==> src/rtl/fila_ram_ctrl_pkg.sv <==
// Shared constants for every block that talks to the 8-bit dual-address RAM (mem_ram).
//   LARGURA_DADO    : RAM word width
//   LARGURA_END     : RAM address width
//   LAT_LEITURA_RAM : cycles from the read-address register to usable ram_saida
package fila_ram_ctrl_pkg;

  localparam int unsigned LARGURA_DADO    = 8;
  localparam int unsigned LARGURA_END     = 7;
  localparam int unsigned LAT_LEITURA_RAM = 2;

endpackage

==> src/rtl/fila_ponteiro.sv <==
// Modulo-PROFUNDIDADE incrementing pointer, used for both the write and the read side.
// Ports:
//   clk, rst_n : clock, asynchronous active-low reset (pointer clears to 0)
//   i_en       : advance by one on the rising edge
//   o_ptr      : current pointer value, registered
module fila_ponteiro #(
  parameter int unsigned PROFUNDIDADE = 32,
  parameter int unsigned LARGURA_PTR  = (PROFUNDIDADE > 1) ? $clog2(PROFUNDIDADE) : 1
) (
  input  logic                   clk,
  input  logic                   rst_n,
  input  logic                   i_en,
  output logic [LARGURA_PTR-1:0] o_ptr
);

  logic [LARGURA_PTR-1:0] r_ptr;

  // Explicit wrap so depths that are not a power of two work.
  always_ff @(posedge clk or negedge rst_n) begin
    if (!rst_n) begin
      r_ptr <= '0;
    end else if (i_en) begin
      if (r_ptr == LARGURA_PTR'(PROFUNDIDADE - 1)) r_ptr <= '0;
      else                                         r_ptr <= r_ptr + LARGURA_PTR'(1);
    end
  end

  assign o_ptr = r_ptr;

endmodule

==> src/rtl/fila_ram_ctrl.sv <==
// FIFO controller in front of mem_ram: owns both pointers, drives every RAM input and
// returns dequeued words with a fixed 2-cycle, valid-tagged latency.
// Ports:
//   clk, rst_n          : clock, asynchronous active-low reset
//   dado_in, wr_en      : enqueue data / request
//   rd_req              : dequeue request
//   dado_out, dado_valido : dequeued word and its one-cycle valid pulse
//   cheia, vazia, nivel : full, empty, occupancy
//   ram_entrada, ram_end_entrada, ram_escrita : RAM write port
//   ram_end_saida, ram_saida                  : RAM read port
// Optional (macro FILA_ERRO_FLAGS_EN): erro_cheia, erro_vazia sticky rejected-request flags.
module fila_ram_ctrl
  import fila_ram_ctrl_pkg::*;
#(
  parameter int unsigned PROFUNDIDADE  = 32,
  parameter int unsigned LARGURA_NIVEL = 6
) (
  input  logic                     clk,
  input  logic                     rst_n,
  input  logic [LARGURA_DADO-1:0]  dado_in,
  input  logic                     wr_en,
  input  logic                     rd_req,
  output logic [LARGURA_DADO-1:0]  dado_out,
  output logic                     dado_valido,
  output logic                     cheia,
  output logic                     vazia,
  output logic [LARGURA_NIVEL-1:0] nivel,
  output logic [LARGURA_DADO-1:0]  ram_entrada,
  output logic [LARGURA_END-1:0]   ram_end_entrada,
  output logic                     ram_escrita,
  output logic [LARGURA_END-1:0]   ram_end_saida,
  input  logic [LARGURA_DADO-1:0]  ram_saida
`ifdef FILA_ERRO_FLAGS_EN
  ,
  output logic                     erro_cheia,
  output logic                     erro_vazia
`endif
);

  localparam int unsigned LARGURA_PTR = (PROFUNDIDADE > 1) ? $clog2(PROFUNDIDADE) : 1;

  logic [LARGURA_PTR-1:0]     w_ptr_esc;
  logic [LARGURA_PTR-1:0]     w_ptr_le;
  logic                       w_esc_ok;
  logic                       w_le_ok;
  logic [LARGURA_NIVEL-1:0]   w_nivel_prox;

  logic [LARGURA_DADO-1:0]    r_dado_out;
  logic                       r_dado_valido;
  logic                       r_cheia;
  logic                       r_vazia;
  logic [LARGURA_NIVEL-1:0]   r_nivel;
  logic [LARGURA_DADO-1:0]    r_ram_entrada;
  logic [LARGURA_END-1:0]     r_ram_end_entrada;
  logic                       r_ram_escrita;
  logic [LARGURA_END-1:0]     r_ram_end_saida;
  logic [LAT_LEITURA_RAM-1:0] r_pipe;

  assign w_esc_ok = wr_en && !r_cheia;
  assign w_le_ok  = rd_req && !r_vazia;

  fila_ponteiro #(.PROFUNDIDADE(PROFUNDIDADE), .LARGURA_PTR(LARGURA_PTR)) u_ptr_esc (
    .clk   (clk),
    .rst_n (rst_n),
    .i_en  (w_esc_ok),
    .o_ptr (w_ptr_esc)
  );

  fila_ponteiro #(.PROFUNDIDADE(PROFUNDIDADE), .LARGURA_PTR(LARGURA_PTR)) u_ptr_le (
    .clk   (clk),
    .rst_n (rst_n),
    .i_en  (w_le_ok),
    .o_ptr (w_ptr_le)
  );

  // Occupancy next-state; simultaneous accepts cancel.
  always_comb begin
    w_nivel_prox = r_nivel;
    case ({w_esc_ok, w_le_ok})
      2'b10:   w_nivel_prox = r_nivel + LARGURA_NIVEL'(1);
      2'b01:   w_nivel_prox = r_nivel - LARGURA_NIVEL'(1);
      default: w_nivel_prox = r_nivel;
    endcase
  end

  // Flags are registered from the next occupancy, so they always equal a decode of nivel.
  always_ff @(posedge clk or negedge rst_n) begin
    if (!rst_n) begin
      r_nivel <= '0;
      r_cheia <= 1'b0;
      r_vazia <= 1'b1;
    end else begin
      r_nivel <= w_nivel_prox;
      r_cheia <= (w_nivel_prox == LARGURA_NIVEL'(PROFUNDIDADE));
      r_vazia <= (w_nivel_prox == '0);
    end
  end

  // RAM write port: one-cycle write-enable pulse per accepted enqueue.
  always_ff @(posedge clk or negedge rst_n) begin
    if (!rst_n) begin
      r_ram_escrita     <= 1'b0;
      r_ram_entrada     <= '0;
      r_ram_end_entrada <= '0;
    end else begin
      r_ram_escrita <= w_esc_ok;
      if (w_esc_ok) begin
        r_ram_entrada     <= dado_in;
        r_ram_end_entrada <= LARGURA_END'(w_ptr_esc);
      end
    end
  end

  // RAM read port plus valid pipe matching the RAM's two falling-edge latency.
  always_ff @(posedge clk or negedge rst_n) begin
    if (!rst_n) begin
      r_ram_end_saida <= '0;
      r_pipe          <= '0;
      r_dado_valido   <= 1'b0;
      r_dado_out      <= '0;
    end else begin
      if (w_le_ok) r_ram_end_saida <= LARGURA_END'(w_ptr_le);
      r_pipe        <= {r_pipe[LAT_LEITURA_RAM-2:0], w_le_ok};
      r_dado_valido <= r_pipe[LAT_LEITURA_RAM-1];
      if (r_pipe[LAT_LEITURA_RAM-1]) r_dado_out <= ram_saida;
    end
  end

`ifdef FILA_ERRO_FLAGS_EN
  logic r_erro_cheia;
  logic r_erro_vazia;

  // Sticky: only reset clears them.
  always_ff @(posedge clk or negedge rst_n) begin
    if (!rst_n) begin
      r_erro_cheia <= 1'b0;
      r_erro_vazia <= 1'b0;
    end else begin
      if (wr_en && r_cheia)  r_erro_cheia <= 1'b1;
      if (rd_req && r_vazia) r_erro_vazia <= 1'b1;
    end
  end

  assign erro_cheia = r_erro_cheia;
  assign erro_vazia = r_erro_vazia;
`endif

  assign dado_out        = r_dado_out;
  assign dado_valido     = r_dado_valido;
  assign cheia           = r_cheia;
  assign vazia           = r_vazia;
  assign nivel           = r_nivel;
  assign ram_entrada     = r_ram_entrada;
  assign ram_end_entrada = r_ram_end_entrada;
  assign ram_escrita     = r_ram_escrita;
  assign ram_end_saida   = r_ram_end_saida;

endmodule

==> config.mk <==
export PLATFORM = ihp-sg13g2
export DESIGN_NAME = fila_ram_ctrl
export DESIGN_NICKNAME = d
export VERILOG_FILES = /design/src/rtl/fila_ram_ctrl_pkg.sv /design/src/rtl/fila_ponteiro.sv /design/src/rtl/fila_ram_ctrl.sv
export SDC_FILE = /design/constraint.sdc
export NUM_CORES = 1
export LEC_CHECK = 0
export ABC_AREA = 1
export BUFFER_PORTS_ARGS = -buffer_cell sg13g2_buf_1
export CORE_MARGIN = 20
export CORE_UTILIZATION = 45
export CTS_CLUSTER_DIAMETER = 200
export DETAILED_ROUTE_END_ITERATION = 8
export HOLD_SLACK_MARGIN = 0.06
export PLACE_DENSITY = 0.75
export SLEW_MARGIN = 10
export SYNTH_ARGS = -nofsm -noshare
export SYNTH_HDL_FRONTEND = slang
export SYNTH_HIERARCHICAL = 1
export SYNTH_SLANG_ARGS = --single-unit
==> constraint.sdc <==
create_clock -name clk -period 1.6 [get_ports clk]
set_input_delay 0.16 -clock clk [delete_from_list [all_inputs] [get_ports clk]]
set_output_delay 0.16 -clock clk [all_outputs]
set_load 0.01 [all_outputs]
# Word-level counts from Yosys, hierarchy flattened
# Index checks and enable logic that the tools add are counted.
# classes
bitwise_logic	0
n_mul	0
n_reduce_logical	5
magnitude_cmp	0
div_mod_pow	0
add_sub_neg	4
shift	0
n_mux	3
n_eq_ne	5
# ops
operator	n
$pmux W6 S2	1
$add A5 B1 Y5 const B	2
$eq A5 B5 Y1 const B	2
$mux W5	2
$add A6 B1 Y6 const B	1
$eq A6 B6 Y1 const B	1
$logic_not A6 Y1	1
$sub A6 B1 Y6 const B	1
$eq A2 B1 Y1 const B	1
$eq A2 B2 Y1 const B	1
$logic_and A1 B1 Y1	2
$logic_not A1 Y1	2
# word_totals
reg_bits	48
latch_bits	0
rom_bits	0
memories	0
elab_cells	29
output_inout_bits	40
mem_bits_rw	0

# Logic depth before layout (Yosys ltp)
# Gate-level depths: netlist of run 1.
# depth
ltp_word	5
ltp_mapped	13
mapped_depth_nobuf	13

# By module
# The synthesis of run 1 kept the hierarchy.
# modules_own_cells
mod	area_per_inst_um2	seq_area_each_um2	cells_each	instances
fila_ram_ctrl	2959.3	1861.6	137	1
fila_ponteiro	390.1	244.9	20	2

# Worst setup path after synthesis of run 1
# OpenSTA, ideal clock, no wires.
# synth_timing
path_kind	reg2reg
from	reg r_vazia (netlist: vazia)
to	reg r_cheia (netlist: cheia)
period_less_slack_ns	1.180
n_path_buf	0
setup_time_ns	0.120
path_stages_with_launch	13
slack_ns	0.420
required_ns	1.480
arrival_time_ns	1.059
path_cell_list	dfrbpq_1 nand2_2 inv_4 nand2_2 nand2_2 nor2b_1 xnor2_1 nor2_1 nor3_2 nand2_1 nor2_2 nand2_1 nor2b_1
# synth_via
elab_chain_len	5
elab_cells_between_ends	6
# synth_lines
item	line_no	source
from (decl)	fila_ram_ctrl.sv:51	logic r_vazia;
from (signal assigned)	fila_ram_ctrl.sv:95	r_vazia <= (w_nivel_prox == '0);
$logic_not A1 Y1 *	fila_ram_ctrl.sv:60	assign w_le_ok = rd_req && !r_vazia;
$logic_and A1 B1 Y1 *	fila_ram_ctrl.sv:60	
net w_le_ok	fila_ram_ctrl.sv:45	logic w_le_ok;
$eq A2 B1 Y1 / $eq A2 B2 Y1 (equally long branches)	fila_ram_ctrl.sv:79	case ({w_esc_ok, w_le_ok})
$pmux W6 S2 *	fila_ram_ctrl.sv:79	
$eq A6 B6 Y1 *	fila_ram_ctrl.sv:94	r_cheia <= (w_nivel_prox == LARGURA_NIVEL'(PROFUNDIDADE));
to (signal assigned)	fila_ram_ctrl.sv:94	
to (decl)	fila_ram_ctrl.sv:50	logic r_cheia;
# The timed path passes the listed nets; every way through them passes the cells marked *.
# A chain may end at the register's enable or synchronous reset.

# Worst setup path after layout of run 1
# Ends and elaborated chain as after synthesis.

==> results of run 1 <==
-- through the flow --
| step | worst slack [ps] | utilization (%) | hold WS, ps | std cells | power, mW |
|---|---|---|---|---|---|
| floorplan | 420 | - | 184 | 180 | 2.88 |
| global placement | 239 | 53.3 | 191 | 239 | 3.18 |
| detailed placement | 228 | 53.3 | 188 | 239 | 3.20 |
| CTS | 233 | 55.0 | 102 | 248 | 3.65 |
| global route | 63.0 | 55.0 | 88.9 | 248 | 3.80 |
| finish | 250 | 55.0 | 114 | 248 | 3.60 |
-- worst register-to-register path, stage delays in order (launching register included) --
cell	delay, ps
sg13g2_dfrbpq_1	200
sg13g2_nand2_2	160
sg13g2_inv_4	70
sg13g2_nand2_2	130
sg13g2_nand2_2	60
sg13g2_nor2b_1	110
sg13g2_xnor2_1	100
sg13g2_nor2_1	70
sg13g2_nor3_2	80
sg13g2_nand2_1	80
sg13g2_nor2_2	60
sg13g2_nand2_1	60
sg13g2_nor2b_1	50
-- state kept, by name, summed over array words and instances (netlist names) --
name,cells
nivel,6
cheia,1
u_ptr_le/o_ptr,5
ram_end_saida,5
ram_end_entrada,5
r_pipe,2
ram_escrita,1
dado_valido,1
ram_entrada,8
vazia,1
u_ptr_esc/o_ptr,5
dado_out,8
-- cell usage in the layout, fill, tap and decap left out, types with 3 or more instances in the layout --
| cell | instances |
|---|---|
| sg13g2_nor3_1 | 3 |
| sg13g2_inv_1 | 14 |
| sg13g2_dfrbpq_1 | 48 |
| sg13g2_tielo | 4 |
| sg13g2_mux2_1 | 26 |
| sg13g2_buf_4 | 9 |
| sg13g2_nor2_2 | 7 |
| sg13g2_buf_1 | 64 |
| sg13g2_nor2b_1 | 6 |
| sg13g2_xnor2_1 | 6 |
| sg13g2_nand3_1 | 11 |
| sg13g2_nand2_1 | 14 |
| sg13g2_nor2_1 | 11 |
| sg13g2_a21oi_1 | 3 |
| sg13g2_nand2_2 | 6 |
-- kinds of logic after synthesis --
| family | Yosys count |
|---|---|
| AND/OR/NAND/NOR | 65 |
| flip-flops | 48 |
| AO/OA/AOI/OAI | 5 |
| buffers and inverters | 24 |
| multiplexers | 26 |
| XOR/XNOR | 8 |
| other | 1 |
-- metal layers --
layer / share of wire (%) / GRT usage [%] / vias to the layer above / routed length (um)
Metal5: 0 / 0 / - / 0
Metal4: 0.79 / 0 / 0 / 47
Metal3: 49 / 8.29 / 9 / 2890
Metal2: 50 / 11.9 / 578 / 2990
Metal1: - / - / 748 / -
-- final cells by class --
| cell class | count | area (sq um) |
|---|---|---|
| Sequential cell | 48 | 2350 |
| Timing Repair Buffer | 65 | 488 |
| Inverter | 18 | 112 |
| Fill cell | 411 | 3550 |
| Clock buffer | 9 | 131 |
| Tie cell | 4 | 29.0 |
| Multi-Input combinational cell | 104 | 1220 |
-- worst paths after layout --
path / to / cells past startpoint
min: dado_out[5] / 2
max in group asynchronous: ram_entrada[4] / 3
min reg2reg: r_pipe[1] / 0
max reg2reg: cheia / 12
max: cheia / 12
min in group asynchronous: u_ptr_le/o_ptr[4] / 1
-- power by group through the flow --
stage	sequential (mW)	clock, mW	combinational (mW)
floorplan	2.35	0	0.529
global placement	2.33	0	0.849
detailed placement	2.34	0	0.856
CTS	2.32	0.463	0.865
global route	2.35	0.501	0.953
finish	2.31	0.443	0.843
==> flow_summary.html, run 1 <==
<table>
<tr><th>Metric</th><th>Value</th></tr>
<tr><th colspan="2">Pwr</th></tr>
<tr><td>Switching share of power</td><td>23.4%</td></tr>
<tr><td>Leakage component of the power</td><td>249 nW</td></tr>
<tr><td>Sequential power share</td><td>64.3%</td></tr>
<tr><td>Worst voltage drop across the vdd grid</td><td>4.67 mV</td></tr>
<tr><td>Switching power</td><td>0.843 mW</td></tr>
<tr><td>Clock network power share</td><td>12.3%</td></tr>
<tr><td>Share of power burned in combinational logic</td><td>23.4%</td></tr>
<tr><td>Design internal power</td><td>2.75 mW</td></tr>
<tr><td>Pwr Density</td><td>830 mW/mm^2</td></tr>
<tr><th colspan="2">STA</th></tr>
<tr><td>Setup repair after global routing missed its margin</td><td>no</td></tr>
<tr><td>Worst slew margin relative to its limit</td><td>91.4%</td></tr>
<tr><td>Part of the cycle the worst path needs</td><td>84.4%</td></tr>
<tr><td>Fmax</td><td>741 MHz</td></tr>
<tr><td>Final-report setup violation count</td><td>0</td></tr>
<tr><td>Final-report max-slew violation count</td><td>0</td></tr>
<tr><td>Final sum of negative setup slack</td><td>0 ps</td></tr>
<tr><td>Min cycle time layout</td><td>1350 ps</td></tr>
<tr><td>Worst slew pin tran</td><td>217 ps</td></tr>
<tr><td>Setup skew after layout</td><td>3.28 ps</td></tr>
<tr><td>Final hold violation count</td><td>0</td></tr>
<tr><td>Max-fanout violation count</td><td>0</td></tr>
<tr><th colspan="2">Critical path</th></tr>
<tr><td>Source of the critical timing path</td><td>vazia</td></tr>
<tr><td>Worst reg2reg path startpoint</td><td>vazia</td></tr>
<tr><td>Endpoint arrival time on the critical path</td><td>1460 ps</td></tr>
<tr><td>Crit path required time</td><td>1710 ps</td></tr>
<tr><td>Buffer and inverter count on the worst path</td><td>1</td></tr>
<tr><td>Highest net fanout along the worst path</td><td>7</td></tr>
<tr><td>Family with the most delay on the worst path</td><td>simple AND/OR/NAND/NOR gates</td></tr>
<tr><td>CP max stage cell</td><td>sg13g2_dfrbpq_1</td></tr>
<tr><td>Most common cell type on the critical path</td><td>sg13g2_nand2_2</td></tr>
<tr><td>Kind of capture point of the worst setup path</td><td>flip-flop</td></tr>
<tr><td>Crit Path Category</td><td>flip-flop to flip-flop</td></tr>
<tr><td>Setup slack, reg-to-reg</td><td>250 ps</td></tr>
<tr><td>Delay of the slowest critical-path stage</td><td>200 ps</td></tr>
<tr><td>Startpoint type of the worst setup path</td><td>flip-flop</td></tr>
<tr><td>Crit path cell chain</td><td>nand2_2 &gt; inv_4 &gt; nand2_2 &gt; nand2_2 &gt; nor2b_1 &gt; xnor2_1 &gt; nor2_1 &gt; nor3_2 &gt; nand2_1 &gt; nor2_2 &gt; nand2_1 &gt; nor2b_1</td></tr>
<tr><th colspan="2">Synth</th></tr>
<tr><td>Library cell with the largest summed area after synthesis</td><td>sg13g2_dfrbpq_1</td></tr>
<tr><td>Synth top area share</td><td>62.9%</td></tr>
<tr><td>Library cell with the highest instance count after synthesis</td><td>sg13g2_dfrbpq_1</td></tr>
<tr><td>Most instantiated cells after synthesis</td><td>sg13g2_dfrbpq_1 (48), sg13g2_mux2_1 (26), sg13g2_inv_1 (14), sg13g2_nand2_1 (14)</td></tr>
<tr><td>Count of state elements after synthesis</td><td>48</td></tr>
<tr><td>Summed instance area of the synthesized netlist</td><td>0.00374 sq mm</td></tr>
<tr><td>Register area share after synthesis</td><td>62.9%</td></tr>
<tr><td>Warning count from the yosys run</td><td>5</td></tr>
<tr><td>Dominant combinational cell family by area after synthesis</td><td>simple AND/OR/NAND/NOR gates</td></tr>
<tr><td>Mean instance size in the synthesized netlist</td><td>21.1 sq um</td></tr>
<tr><td>Dominant synthesized flop cell</td><td>sg13g2_dfrbpq_1</td></tr>
<tr><td>Distinct cells, synth</td><td>24</td></tr>
<tr><td>Number of instances in the synthesized netlist</td><td>177</td></tr>
<tr><td>Fraction of synthesized cell area in xor and xnor cells</td><td>3.11%</td></tr>
<tr><td>Synth top area cells</td><td>sg13g2_dfrbpq_1 (63%), sg13g2_mux2_1 (13%), sg13g2_nand2_1 (2.7%), sg13g2_nand3_1 (2.7%), sg13g2_xnor2_1 (2.3%)</td></tr>
<tr><td>Multiplexer fraction of the synthesized cell area</td><td>12.6%</td></tr>
<tr><td>Compound-Gate Fraction of Synth Area</td><td>1.36%</td></tr>
<tr><td>Simple-gate portion of the synthesized area</td><td>15.7%</td></tr>
<tr><th colspan="2">Global routing</th></tr>
<tr><td>Largest net degree at the start of global routing</td><td>9</td></tr>
<tr><td>Total GRT Usage</td><td>4.94%</td></tr>
<tr><td>Number of antenna violations at the first check in global routing</td><td>0</td></tr>
<tr><td>Global-route wire length before repair</td><td>9120 um</td></tr>
<tr><td>Remaining Overflow, GRT</td><td>0</td></tr>
<tr><td>Number of global-route vias before repair</td><td>1403</td></tr>
<tr><th colspan="2">Die</th></tr>
<tr><td>Io pins</td><td>60</td></tr>
<tr><td>Number of rows created at floorplan</td><td>23</td></tr>
<tr><td>Placeable core area</td><td>0.00789 sq mm</td></tr>
<tr><td>Effective utilization at floorplan</td><td>47.4%</td></tr>
<tr><td>Die X-Extent</td><td>131 um</td></tr>
<tr><td>Well-Tap Cells</td><td>0</td></tr>
<tr><td>Area of the die</td><td>0.0172 sq mm</td></tr>
<tr><td>Die Ht</td><td>131 um</td></tr>
<tr><th colspan="2">Route</th></tr>
<tr><td>DRT iter0 DRCs</td><td>62</td></tr>
<tr><td>Final WL</td><td>5920 um</td></tr>
<tr><td>Number of detailed-routing iterations run before antenna repair</td><td>4</td></tr>
<tr><td>Vias per std cell</td><td>5.38</td></tr>
<tr><td>Number of nets still failing antenna checks after routing</td><td>0</td></tr>
<tr><td>Vias after detailed routing</td><td>1335</td></tr>
<tr><td>Number of remaining DRC errors</td><td>0</td></tr>
<tr><td>Per-cell routed wire length</td><td>23.9 um</td></tr>
<tr><th colspan="2">Clocking</th></tr>
<tr><td>Max H-tree Level</td><td>3</td></tr>
<tr><td>Sink count of the clock tree</td><td>48</td></tr>
<tr><td>Num CTS Buffers</td><td>9</td></tr>
<tr><td>Post-CTS setup repair buffer count</td><td>0</td></tr>
<tr><td>Clock input transition at the sequential cells of the worst setup and hold paths</td><td>40 ps</td></tr>
<tr><td>Buffer cell driving the clock tree root</td><td>sg13g2_buf_4</td></tr>
<tr><td>Maximum clock insertion buffer count</td><td>2</td></tr>
<tr><td>Post_cts resized</td><td>0</td></tr>
<tr><td>Quantity of hold-fixing buffers added after cts</td><td>0</td></tr>
<tr><td>TritonCTS clock tree</td><td>built</td></tr>
<tr><td>Clock network latency to the later pin of the worst-skew pair</td><td>230 ps</td></tr>
<tr><th colspan="2">Layout</th></tr>
<tr><td>Fraction of final layout cells with drive strength greater than 1</td><td>12.5%</td></tr>
<tr><td>Synth-to-Final Area Change</td><td>16.0%</td></tr>
<tr><td>Final Cell Area</td><td>0.00434 sq mm</td></tr>
<tr><td>Count of antenna diodes in the layout</td><td>0</td></tr>
<tr><td>Nets</td><td>270</td></tr>
<tr><th colspan="2">Placed design</th></tr>
<tr><td>DPL Wire Length</td><td>4850 um</td></tr>
<tr><td>Port buffer count</td><td>55</td></tr>
<tr><td>Cell area after placement</td><td>0.00421 sq mm</td></tr>
<tr><td>GPL Wtd Cong</td><td>0.524</td></tr>
<tr><th colspan="2">Min path</th></tr>
<tr><td>Classification of the worst-slack hold path</td><td>primary input to flip-flop</td></tr>
<tr><td>HP Start</td><td>ram_saida[5]</td></tr>
<tr><th colspan="2">Flow run</th></tr>
<tr><td>Number of violations of the max-capacitance limit</td><td>0</td></tr>
<tr><th colspan="2">Outcome</th></tr>
<tr><td>Run status</td><td>complete, no violations</td></tr>
</table>
Power figures use the tool's default switching activity.
==> inputs of run 2 (changes only) <==
--- a/config.mk
+++ b/config.mk
@@ -12,7 +12,7 @@
 export CTS_CLUSTER_DIAMETER = 200
 export DETAILED_ROUTE_END_ITERATION = 8
 export HOLD_SLACK_MARGIN = 0.06
-export PLACE_DENSITY = 0.75
+export PLACE_DENSITY = 0.78
 export SLEW_MARGIN = 10
 export SYNTH_ARGS = -nofsm -noshare
 export SYNTH_HDL_FRONTEND = slang
==> constraint.sdc (replaced) <==
create_clock -name clk -period 1.1 [get_ports clk]
set_input_delay 0.11 -clock clk [delete_from_list [all_inputs] [get_ports clk]]
set_output_delay 0.11 -clock clk [all_outputs]
set_load 0.01 [all_outputs]
==> flow_summary.html, run 2 (synthesis results as in run 1) <==
<table>
<tr><th>Metric</th><th>Value</th></tr>
<tr><th colspan="2">Critical path</th></tr>
<tr><td>Worst reg2reg path startpoint</td><td>vazia</td></tr>
<tr><td>Crit Path Category</td><td>flip-flop to flip-flop</td></tr>
<tr><td>Setup slack, reg-to-reg</td><td>-130 ps (-380 ps)</td></tr>
<tr><td>Worst reg2reg path depth</td><td>11 (-1)</td></tr>
<tr><td>Reg-to-Reg End</td><td>cheia</td></tr>
<tr><td>Most common cell type on the critical path</td><td>sg13g2_nand2_2</td></tr>
<tr><td>Endpoint arrival time on the critical path</td><td>1340 ps (-120 ps)</td></tr>
<tr><td>Kind of capture point of the worst setup path</td><td>flip-flop</td></tr>
<tr><td>CP max stage cell</td><td>sg13g2_dfrbpq_2</td></tr>
<tr><td>Highest net fanout along the worst path</td><td>5 (-2)</td></tr>
<tr><td>Crit path required time</td><td>1210 ps (-500 ps)</td></tr>
<tr><td>Startpoint type of the worst setup path</td><td>flip-flop</td></tr>
<tr><td>Delay of the slowest critical-path stage</td><td>200 ps (about the same)</td></tr>
<tr><td>Crit path cell chain</td><td>nand2_2 &gt; inv_4 &gt; nand2_2 &gt; nor2_2 &gt; a21oi_2 &gt; nand2_2 &gt; nand3_1 &gt; o21ai_1 &gt; xnor2_1 &gt; inv_2 &gt; nor2b_2</td></tr>
<tr><th colspan="2">Flow run</th></tr>
<tr><td>Number of violations of the max-capacitance limit</td><td>0 (unchanged)</td></tr>
<tr><th colspan="2">STA</th></tr>
<tr><td>Setup skew after layout</td><td>4.67 ps (+1.39 ps)</td></tr>
<tr><td>Max-fanout violation count</td><td>0 (unchanged)</td></tr>
<tr><td>Worst slew pin tran</td><td>234 ps (+17.1 ps)</td></tr>
<tr><td>Final sum of negative setup slack</td><td>-417 ps (-417 ps)</td></tr>
<tr><td>Final-report max-slew violation count</td><td>0 (unchanged)</td></tr>
<tr><td>Worst slew margin relative to its limit</td><td>90.7% (-0.68 points)</td></tr>
<tr><td>Final-report setup violation count</td><td>4 (+4)</td></tr>
<tr><td>Fmax</td><td>816 MHz (+10%)</td></tr>
<tr><td>Min cycle time layout</td><td>1230 ps (-124 ps)</td></tr>
<tr><td>Setup repair after global routing missed its margin</td><td>yes</td></tr>
<tr><td>Part of the cycle the worst path needs</td><td>111% (+27 points)</td></tr>
<tr><td>Post-layout worst setup margin</td><td>-126 ps (-376 ps)</td></tr>
<tr><td>Final hold violation count</td><td>0 (unchanged)</td></tr>
<tr><th colspan="2">Layout</th></tr>
<tr><td>Final Non-Filler Cells</td><td>287 (+16%)</td></tr>
<tr><td>Total of fill cells in the finished design</td><td>431 (+4.9%)</td></tr>
<tr><td>Leading cell types in the layout, fill and taps excluded</td><td>sg13g2_buf_1 (93), sg13g2_dfrbpq_1 (47), sg13g2_mux2_1 (26), sg13g2_inv_1 (13), sg13g2_nand3_1 (11)</td></tr>
<tr><td>Count of antenna diodes in the layout</td><td>0 (unchanged)</td></tr>
<tr><td>Commonest non-fill, non-tap cell in the layout</td><td>sg13g2_buf_1</td></tr>
<tr><td>Fraction of final layout cells with drive strength greater than 1</td><td>16.4% (+3.9 points)</td></tr>
<tr><td>Synth-to-Final Area Change</td><td>26.1%</td></tr>
<tr><td>Nets</td><td>309 (+14%)</td></tr>
<tr><th colspan="2">Placed design</th></tr>
<tr><td>Cell count after placement</td><td>263 (+10%)</td></tr>
<tr><td>GPL Wtd Cong</td><td>0.542 (+3.5%)</td></tr>
<tr><td>Port buffer count</td><td>55 (unchanged)</td></tr>
<tr><td>DPL Wire Length</td><td>5130 um (+5.9%)</td></tr>
<tr><th colspan="2">Die</th></tr>
<tr><td>Effective utilization at floorplan</td><td>47.4% (unchanged)</td></tr>
<tr><td>Die X-Extent</td><td>131 um (unchanged)</td></tr>
<tr><td>Area of the die</td><td>0.0172 sq mm (unchanged)</td></tr>
<tr><td>Well-Tap Cells</td><td>0 (unchanged)</td></tr>
<tr><td>Number of rows created at floorplan</td><td>23 (unchanged)</td></tr>
<tr><td>Placeable core area</td><td>0.00789 sq mm (unchanged)</td></tr>
<tr><td>Io pins</td><td>60 (unchanged)</td></tr>
<tr><td>Die Ht</td><td>131 um (unchanged)</td></tr>
<tr><th colspan="2">Min path</th></tr>
<tr><td>HP Start</td><td>ram_saida[3]</td></tr>
<tr><td>Min-Delay Path Depth</td><td>2 (unchanged)</td></tr>
<tr><td>Classification of the worst-slack hold path</td><td>primary input to flip-flop</td></tr>
<tr><td>Endpoint of the worst hold-timing path</td><td>dado_out[3]</td></tr>
<tr><th colspan="2">Pwr</th></tr>
<tr><td>Worst voltage drop across the vdd grid</td><td>14.6 mV (+210%)</td></tr>
<tr><td>Pwr Density</td><td>1150 mW/mm^2 (+39%)</td></tr>
<tr><td>Leakage component of the power</td><td>222 nW (-11%)</td></tr>
<tr><th colspan="2">Route</th></tr>
<tr><td>Number of detailed-routing iterations run before antenna repair</td><td>4 (unchanged)</td></tr>
<tr><td>DRT iter0 DRCs</td><td>68 (+9.7%)</td></tr>
<tr><td>Per-cell routed wire length</td><td>23.0 um (-3.5%)</td></tr>
<tr><td>Vias per std cell</td><td>5.11 (-5.1%)</td></tr>
<tr><td>Number of nets still failing antenna checks after routing</td><td>0 (unchanged)</td></tr>
<tr><td>Vias after detailed routing</td><td>1466 (+9.8%)</td></tr>
<tr><td>Number of remaining DRC errors</td><td>0 (unchanged)</td></tr>
<tr><td>Final WL</td><td>6620 um (+12%)</td></tr>
<tr><th colspan="2">Clocking</th></tr>
<tr><td>Num CTS Buffers</td><td>9 (unchanged)</td></tr>
<tr><td>Max H-tree Level</td><td>3 (unchanged)</td></tr>
<tr><td>Maximum clock insertion buffer count</td><td>2 (unchanged)</td></tr>
<tr><td>Clock input transition at the sequential cells of the worst setup and hold paths</td><td>50 ps (about the same)</td></tr>
<tr><td>Buffer cell driving the clock tree root</td><td>sg13g2_buf_4</td></tr>
<tr><td>TritonCTS clock tree</td><td>built</td></tr>
<tr><td>Sink count of the clock tree</td><td>48 (unchanged)</td></tr>
<tr><td>Clock network latency to the later pin of the worst-skew pair</td><td>230 ps (about the same)</td></tr>
<tr><th colspan="2">Global routing</th></tr>
<tr><td>Remaining Overflow, GRT</td><td>0 (unchanged)</td></tr>
<tr><td>Global-route wire length before repair</td><td>9800 um (+7.5%)</td></tr>
<tr><td>Number of antenna violations at the first check in global routing</td><td>0 (unchanged)</td></tr>
<tr><td>Total GRT Usage</td><td>5.22% (+0.28 points)</td></tr>
<tr><td>Largest net degree at the start of global routing</td><td>9 (unchanged)</td></tr>
<tr><td>Number of global-route vias before repair</td><td>1456 (+3.8%)</td></tr>
<tr><th colspan="2">Outcome</th></tr>
<tr><td>Run status</td><td>finished with violations</td></tr>
<tr><td>Failing checks</td><td>negative setup slack</td></tr>
</table>
-- run 2: critical path, delay by kind of cell, from the launching register on --
family | cells | cell delay [ps]
AND/OR/NAND/NOR | 6 | 490
flip-flops | 1 | 200
AO/OA/AOI/OAI | 2 | 190
XOR/XNOR | 1 | 150
buffers and inverters | 2 | 90
-- run 2: per-stage QoR --
| stage | utilization (%) | cell area (sq um) | hold slack [ps] | power [mW] | setup WS (ps) |
|---|---|---|---|---|---|
| final | 59.8 | 4720 | 77.2 | 5.44 | -126 |
| after global routing | 59.8 | 4720 | 61.1 | 5.74 | -234 |
| after CTS | 58.5 | 4610 | 61.5 | 5.44 | -93.0 |
| after detailed placement | 55.6 | 4390 | 184 | 4.73 | -137 |
| after global placement | 55.6 | 4390 | 186 | 4.68 | -107 |
| after floorplan | - | 3760 | 184 | 4.19 | -74.8 |
-- run 2: how the worst max path moves through the flow --
stage               startpoint  slack (ps)     to
finish                   vazia        -130  cheia
CTS                      vazia         -90  cheia
global placement         cheia        -110  cheia
detailed placement       cheia        -140  cheia
global route             vazia        -230  cheia
floorplan                vazia         -70  cheia
-- run 2: report_power, final --
group          total, mW  switching [mW]  internal (mW)
Sequential          3.37           0.255           3.11
Clock              0.654           0.353          0.301
Combinational       1.42           0.700          0.723
-- run 2: area by class of cell --
cell class	instances	area, sq um	area share [%]
tie cells	4	29.0	0.616
clock buffers	9	131	2.77
inverters	18	114	2.42
multi-input cells	104	1260	26.7
flip-flops and latches	48	2350	49.9
repair buffers	104	831	17.6
-- run 2: timing repair --
| item | 4_1_cts | 5_1_grt |
|---|---|---|
| hold endpoints to repair | 2 | 3 |
| resized for setup | 7 | 7 |
| hold buffers | 2 | 3 |
| pin swaps | 4 | 8 |
| endpoints found under the setup margin | 11 | 12 |
| setup buffers | 5 | 5 |
-- run 2: metal layers --
layer	GRT usage, %	routed length [um]
Metal2	13.3	3570
Metal3	8.25	2960
Metal4	0	77
Metal5	0	0
==> inputs of run 3 (changes only) <==
--- a/config.mk
+++ b/config.mk
@@ -9,7 +9,6 @@
 export BUFFER_PORTS_ARGS = -buffer_cell sg13g2_buf_1
 export CORE_MARGIN = 20
 export CORE_UTILIZATION = 45
-export CTS_CLUSTER_DIAMETER = 200
 export DETAILED_ROUTE_END_ITERATION = 8
 export HOLD_SLACK_MARGIN = 0.06
 export PLACE_DENSITY = 0.78
@@ -18,3 +17,4 @@
 export SYNTH_HDL_FRONTEND = slang
 export SYNTH_HIERARCHICAL = 1
 export SYNTH_SLANG_ARGS = --single-unit
+export TNS_END_PERCENT = 5
==> flow_summary.html, run 3 (synthesis results as in run 1) <==
<table>
<tr><th>Metric</th><th>Value</th></tr>
<tr><th colspan="2">Outcome</th></tr>
<tr><td>Run status</td><td>finished with violations</td></tr>
<tr><td>Failing checks</td><td>negative setup slack</td></tr>
<tr><th colspan="2">Clocking</th></tr>
<tr><td>Num CTS Buffers</td><td>9 (unchanged)</td></tr>
<tr><td>Clock network latency to the later pin of the worst-skew pair</td><td>230 ps (about the same)</td></tr>
<tr><td>Sink count of the clock tree</td><td>48 (unchanged)</td></tr>
<tr><td>Maximum clock insertion buffer count</td><td>2 (unchanged)</td></tr>
<tr><td>Buffer cell driving the clock tree root</td><td>sg13g2_buf_4</td></tr>
<tr><td>Clock input transition at the sequential cells of the worst setup and hold paths</td><td>40 ps (about the same)</td></tr>
<tr><td>TritonCTS clock tree</td><td>built</td></tr>
<tr><td>Max H-tree Level</td><td>3 (unchanged)</td></tr>
<tr><th colspan="2">Pwr</th></tr>
<tr><td>Switching power</td><td>1.29 mW (-1.6%)</td></tr>
<tr><td>Worst voltage drop across the vdd grid</td><td>10.2 mV (-30%)</td></tr>
<tr><td>Pwr Density</td><td>1140 mW/mm^2 (-1.5%)</td></tr>
<tr><td>Switching share of power</td><td>23.9% (-0.18 points)</td></tr>
<tr><td>Design internal power</td><td>4.11 mW (-0.67%)</td></tr>
<tr><td>Power, Total</td><td>5.39 mW (-0.90%)</td></tr>
<tr><td>Clock network power share</td><td>11.9% (about the same)</td></tr>
<tr><td>Leakage component of the power</td><td>225 nW (+1.1%)</td></tr>
<tr><td>Sequential power share</td><td>62.5% (+0.7 points)</td></tr>
<tr><td>Share of power burned in combinational logic</td><td>25.6% (-0.5 points)</td></tr>
<tr><th colspan="2">STA</th></tr>
<tr><td>Final-report setup violation count</td><td>3 (-1)</td></tr>
<tr><td>Final hold violation count</td><td>0 (unchanged)</td></tr>
<tr><td>Min cycle time layout</td><td>1220 ps (-9.80 ps)</td></tr>
<tr><td>Worst slew margin relative to its limit</td><td>91.5% (+0.86 points)</td></tr>
<tr><td>Final sum of negative setup slack</td><td>-202 ps (+215 ps)</td></tr>
<tr><td>Post-layout worst setup margin</td><td>-116 ps (+9.80 ps)</td></tr>
<tr><td>Setup skew after layout</td><td>3.86 ps (-0.814 ps)</td></tr>
<tr><td>Max-fanout violation count</td><td>0 (unchanged)</td></tr>
<tr><td>Part of the cycle the worst path needs</td><td>111% (-0.89 points)</td></tr>
<tr><td>Setup repair after global routing missed its margin</td><td>yes</td></tr>
<tr><td>Final-report max-slew violation count</td><td>0 (unchanged)</td></tr>
<tr><td>Fmax</td><td>822 MHz (+0.81%)</td></tr>
<tr><td>Worst slew pin tran</td><td>213 ps (-21.5 ps)</td></tr>
<tr><th colspan="2">Layout</th></tr>
<tr><td>Leading cell types in the layout, fill and taps excluded</td><td>sg13g2_buf_1 (90), sg13g2_dfrbpq_1 (47), sg13g2_mux2_1 (26), sg13g2_inv_1 (13), sg13g2_nand3_1 (11)</td></tr>
<tr><td>Nets</td><td>310 (+0.32%)</td></tr>
<tr><td>Fraction of final layout cells with drive strength greater than 1</td><td>15.3% (-1.1 points)</td></tr>
<tr><td>Count of antenna diodes in the layout</td><td>0 (unchanged)</td></tr>
<tr><td>Commonest non-fill, non-tap cell in the layout</td><td>sg13g2_buf_1</td></tr>
<tr><td>Synth-to-Final Area Change</td><td>26.9%</td></tr>
<tr><th colspan="2">Die</th></tr>
<tr><td>Well-Tap Cells</td><td>0 (unchanged)</td></tr>
<tr><td>Placeable core area</td><td>0.00789 sq mm (unchanged)</td></tr>
<tr><td>Die X-Extent</td><td>131 um (unchanged)</td></tr>
<tr><td>Die Ht</td><td>131 um (unchanged)</td></tr>
<tr><td>Effective utilization at floorplan</td><td>47.4% (unchanged)</td></tr>
<tr><td>Number of rows created at floorplan</td><td>23 (unchanged)</td></tr>
<tr><td>Area of the die</td><td>0.0172 sq mm (unchanged)</td></tr>
<tr><td>Io pins</td><td>60 (unchanged)</td></tr>
<tr><th colspan="2">Route</th></tr>
<tr><td>DRT iter0 DRCs</td><td>67 (-1.5%)</td></tr>
<tr><td>Metal3 wire len</td><td>2950 um (-0.57%)</td></tr>
<tr><td>Per-cell routed wire length</td><td>22.7 um (-1.4%)</td></tr>
<tr><td>Vias after detailed routing</td><td>1495 (+2.0%)</td></tr>
<tr><td>Number of remaining DRC errors</td><td>0 (unchanged)</td></tr>
<tr><td>Total Metal4 wirelength after detailed routing</td><td>76 um (-1.3%)</td></tr>
<tr><td>Number of detailed-routing iterations run before antenna repair</td><td>4 (unchanged)</td></tr>
<tr><td>Number of nets still failing antenna checks after routing</td><td>0 (unchanged)</td></tr>
<tr><td>DRT Metal2 WL</td><td>3520 um (-1.5%)</td></tr>
<tr><td>Final WL</td><td>6540 um (-1.1%)</td></tr>
<tr><td>Vias per std cell</td><td>5.19 (+1.6%)</td></tr>
<tr><th colspan="2">Min path</th></tr>
<tr><td>Classification of the worst-slack hold path</td><td>primary input to flip-flop</td></tr>
<tr><td>Min-Delay Path Depth</td><td>2 (unchanged)</td></tr>
<tr><th colspan="2">Critical path</th></tr>
<tr><td>Worst reg2reg path depth</td><td>13 (+2)</td></tr>
<tr><td>Crit path required time</td><td>1200 ps (about the same)</td></tr>
<tr><td>Kind of capture point of the worst setup path</td><td>flip-flop</td></tr>
<tr><td>Crit Path Category</td><td>flip-flop to flip-flop</td></tr>
<tr><td>Highest net fanout along the worst path</td><td>5 (unchanged)</td></tr>
<tr><td>Endpoint arrival time on the critical path</td><td>1320 ps (-20 ps)</td></tr>
<tr><td>Startpoint type of the worst setup path</td><td>flip-flop</td></tr>
<tr><th colspan="2">Global routing</th></tr>
<tr><td>Remaining Overflow, GRT</td><td>0 (unchanged)</td></tr>
<tr><td>Largest net degree at the start of global routing</td><td>9 (unchanged)</td></tr>
<tr><td>Total GRT Usage</td><td>5.33% (+0.11 points)</td></tr>
<tr><td>Number of antenna violations at the first check in global routing</td><td>0 (unchanged)</td></tr>
<tr><td>Number of global-route vias before repair</td><td>1556 (+6.9%)</td></tr>
<tr><td>Global-route wire length before repair</td><td>9970 um (+1.8%)</td></tr>
<tr><th colspan="2">Flow run</th></tr>
<tr><td>Number of violations of the max-capacitance limit</td><td>0 (unchanged)</td></tr>
<tr><th colspan="2">Placed design</th></tr>
<tr><td>GPL Wtd Cong</td><td>0.541 (-0.15%)</td></tr>
<tr><td>Port buffer count</td><td>55 (unchanged)</td></tr>
<tr><td>Pre-CTS worst setup slack</td><td>-142 ps (-4.93 ps)</td></tr>
<tr><td>DPL Wire Length</td><td>5160 um (+0.42%)</td></tr>
</table>
run 3: worst paths after layout:
kind,slack [ps],from,endpoint
setup / recovery,-120,cheia,cheia
hold / removal,70,ram_saida[6],dado_out[6]
setup reg to reg,-120,cheia,cheia
hold reg to reg,190,r_pipe[0],r_pipe[1]
max in group asynchronous,580,rst_n,ram_entrada[1]
min in group asynchronous,240,rst_n,nivel[2]
run 3: metrics by stage:
step                area, sq um  util (%)  cells  hold WS (ps)
finish                     4740      60.2    288          73.6
global route               4740      60.2    288          60.1
floorplan                  3760         -    180           184
detailed placement         4400      55.7    266           185
CTS                        4560      57.8    277          60.3
global placement           4400      55.7    266           186
run 3: critical path, cell delays in order (launching register included):
cell	delay (ps)
sg13g2_dfrbpq_1	180
sg13g2_inv_1	40
sg13g2_nand2_2	60
sg13g2_nand2_2	90
sg13g2_nand2_2	70
sg13g2_a21oi_2	90
sg13g2_buf_2	100
sg13g2_a21oi_1	40
sg13g2_nand3b_1	120
sg13g2_nand2_2	60
sg13g2_nand2_2	50
sg13g2_nor2_2	70
sg13g2_nand2_1	60
sg13g2_nor2b_1	60
run 3: routing by layer:
| layer | global-route usage, % | part of all wire, % | vias up |
|---|---|---|---|
| Metal5 | 0 | 0 | - |
| Metal2 | 12.8 | 54 | 650 |
| Metal1 | - | - | 831 |
| Metal4 | 0 | 1.2 | 0 |
| Metal3 | 8.94 | 45 | 14 |
run 3: power by group through the flow:
stage	Sequential, mW	Clock, mW	Combinational (mW)
detailed placement	3.41	0	1.33
finish	3.37	0.643	1.38
floorplan	3.42	0	0.769
global placement	3.39	0	1.29
CTS	3.37	0.675	1.36
global route	3.43	0.722	1.55
run 3: final cells by class:
class                           count  area (sq um)
Inverter                           18           114
Fill cell                         410          3140
Clock buffer                        9           131
Timing Repair Buffer              105           867
Sequential cell                    48          2350
Tie cell                            4          29.0
Multi-Input combinational cell    104          1250
run 3: timing repair:
action                                  in CTS  in global routing
gates resized for setup                      4                  7
pin swaps                                    3                  6
setup buffers                                1                  2
endpoints found under the hold margin        1                  9
hold buffers                                 1                  9
endpoints found under the setup margin      13                 18
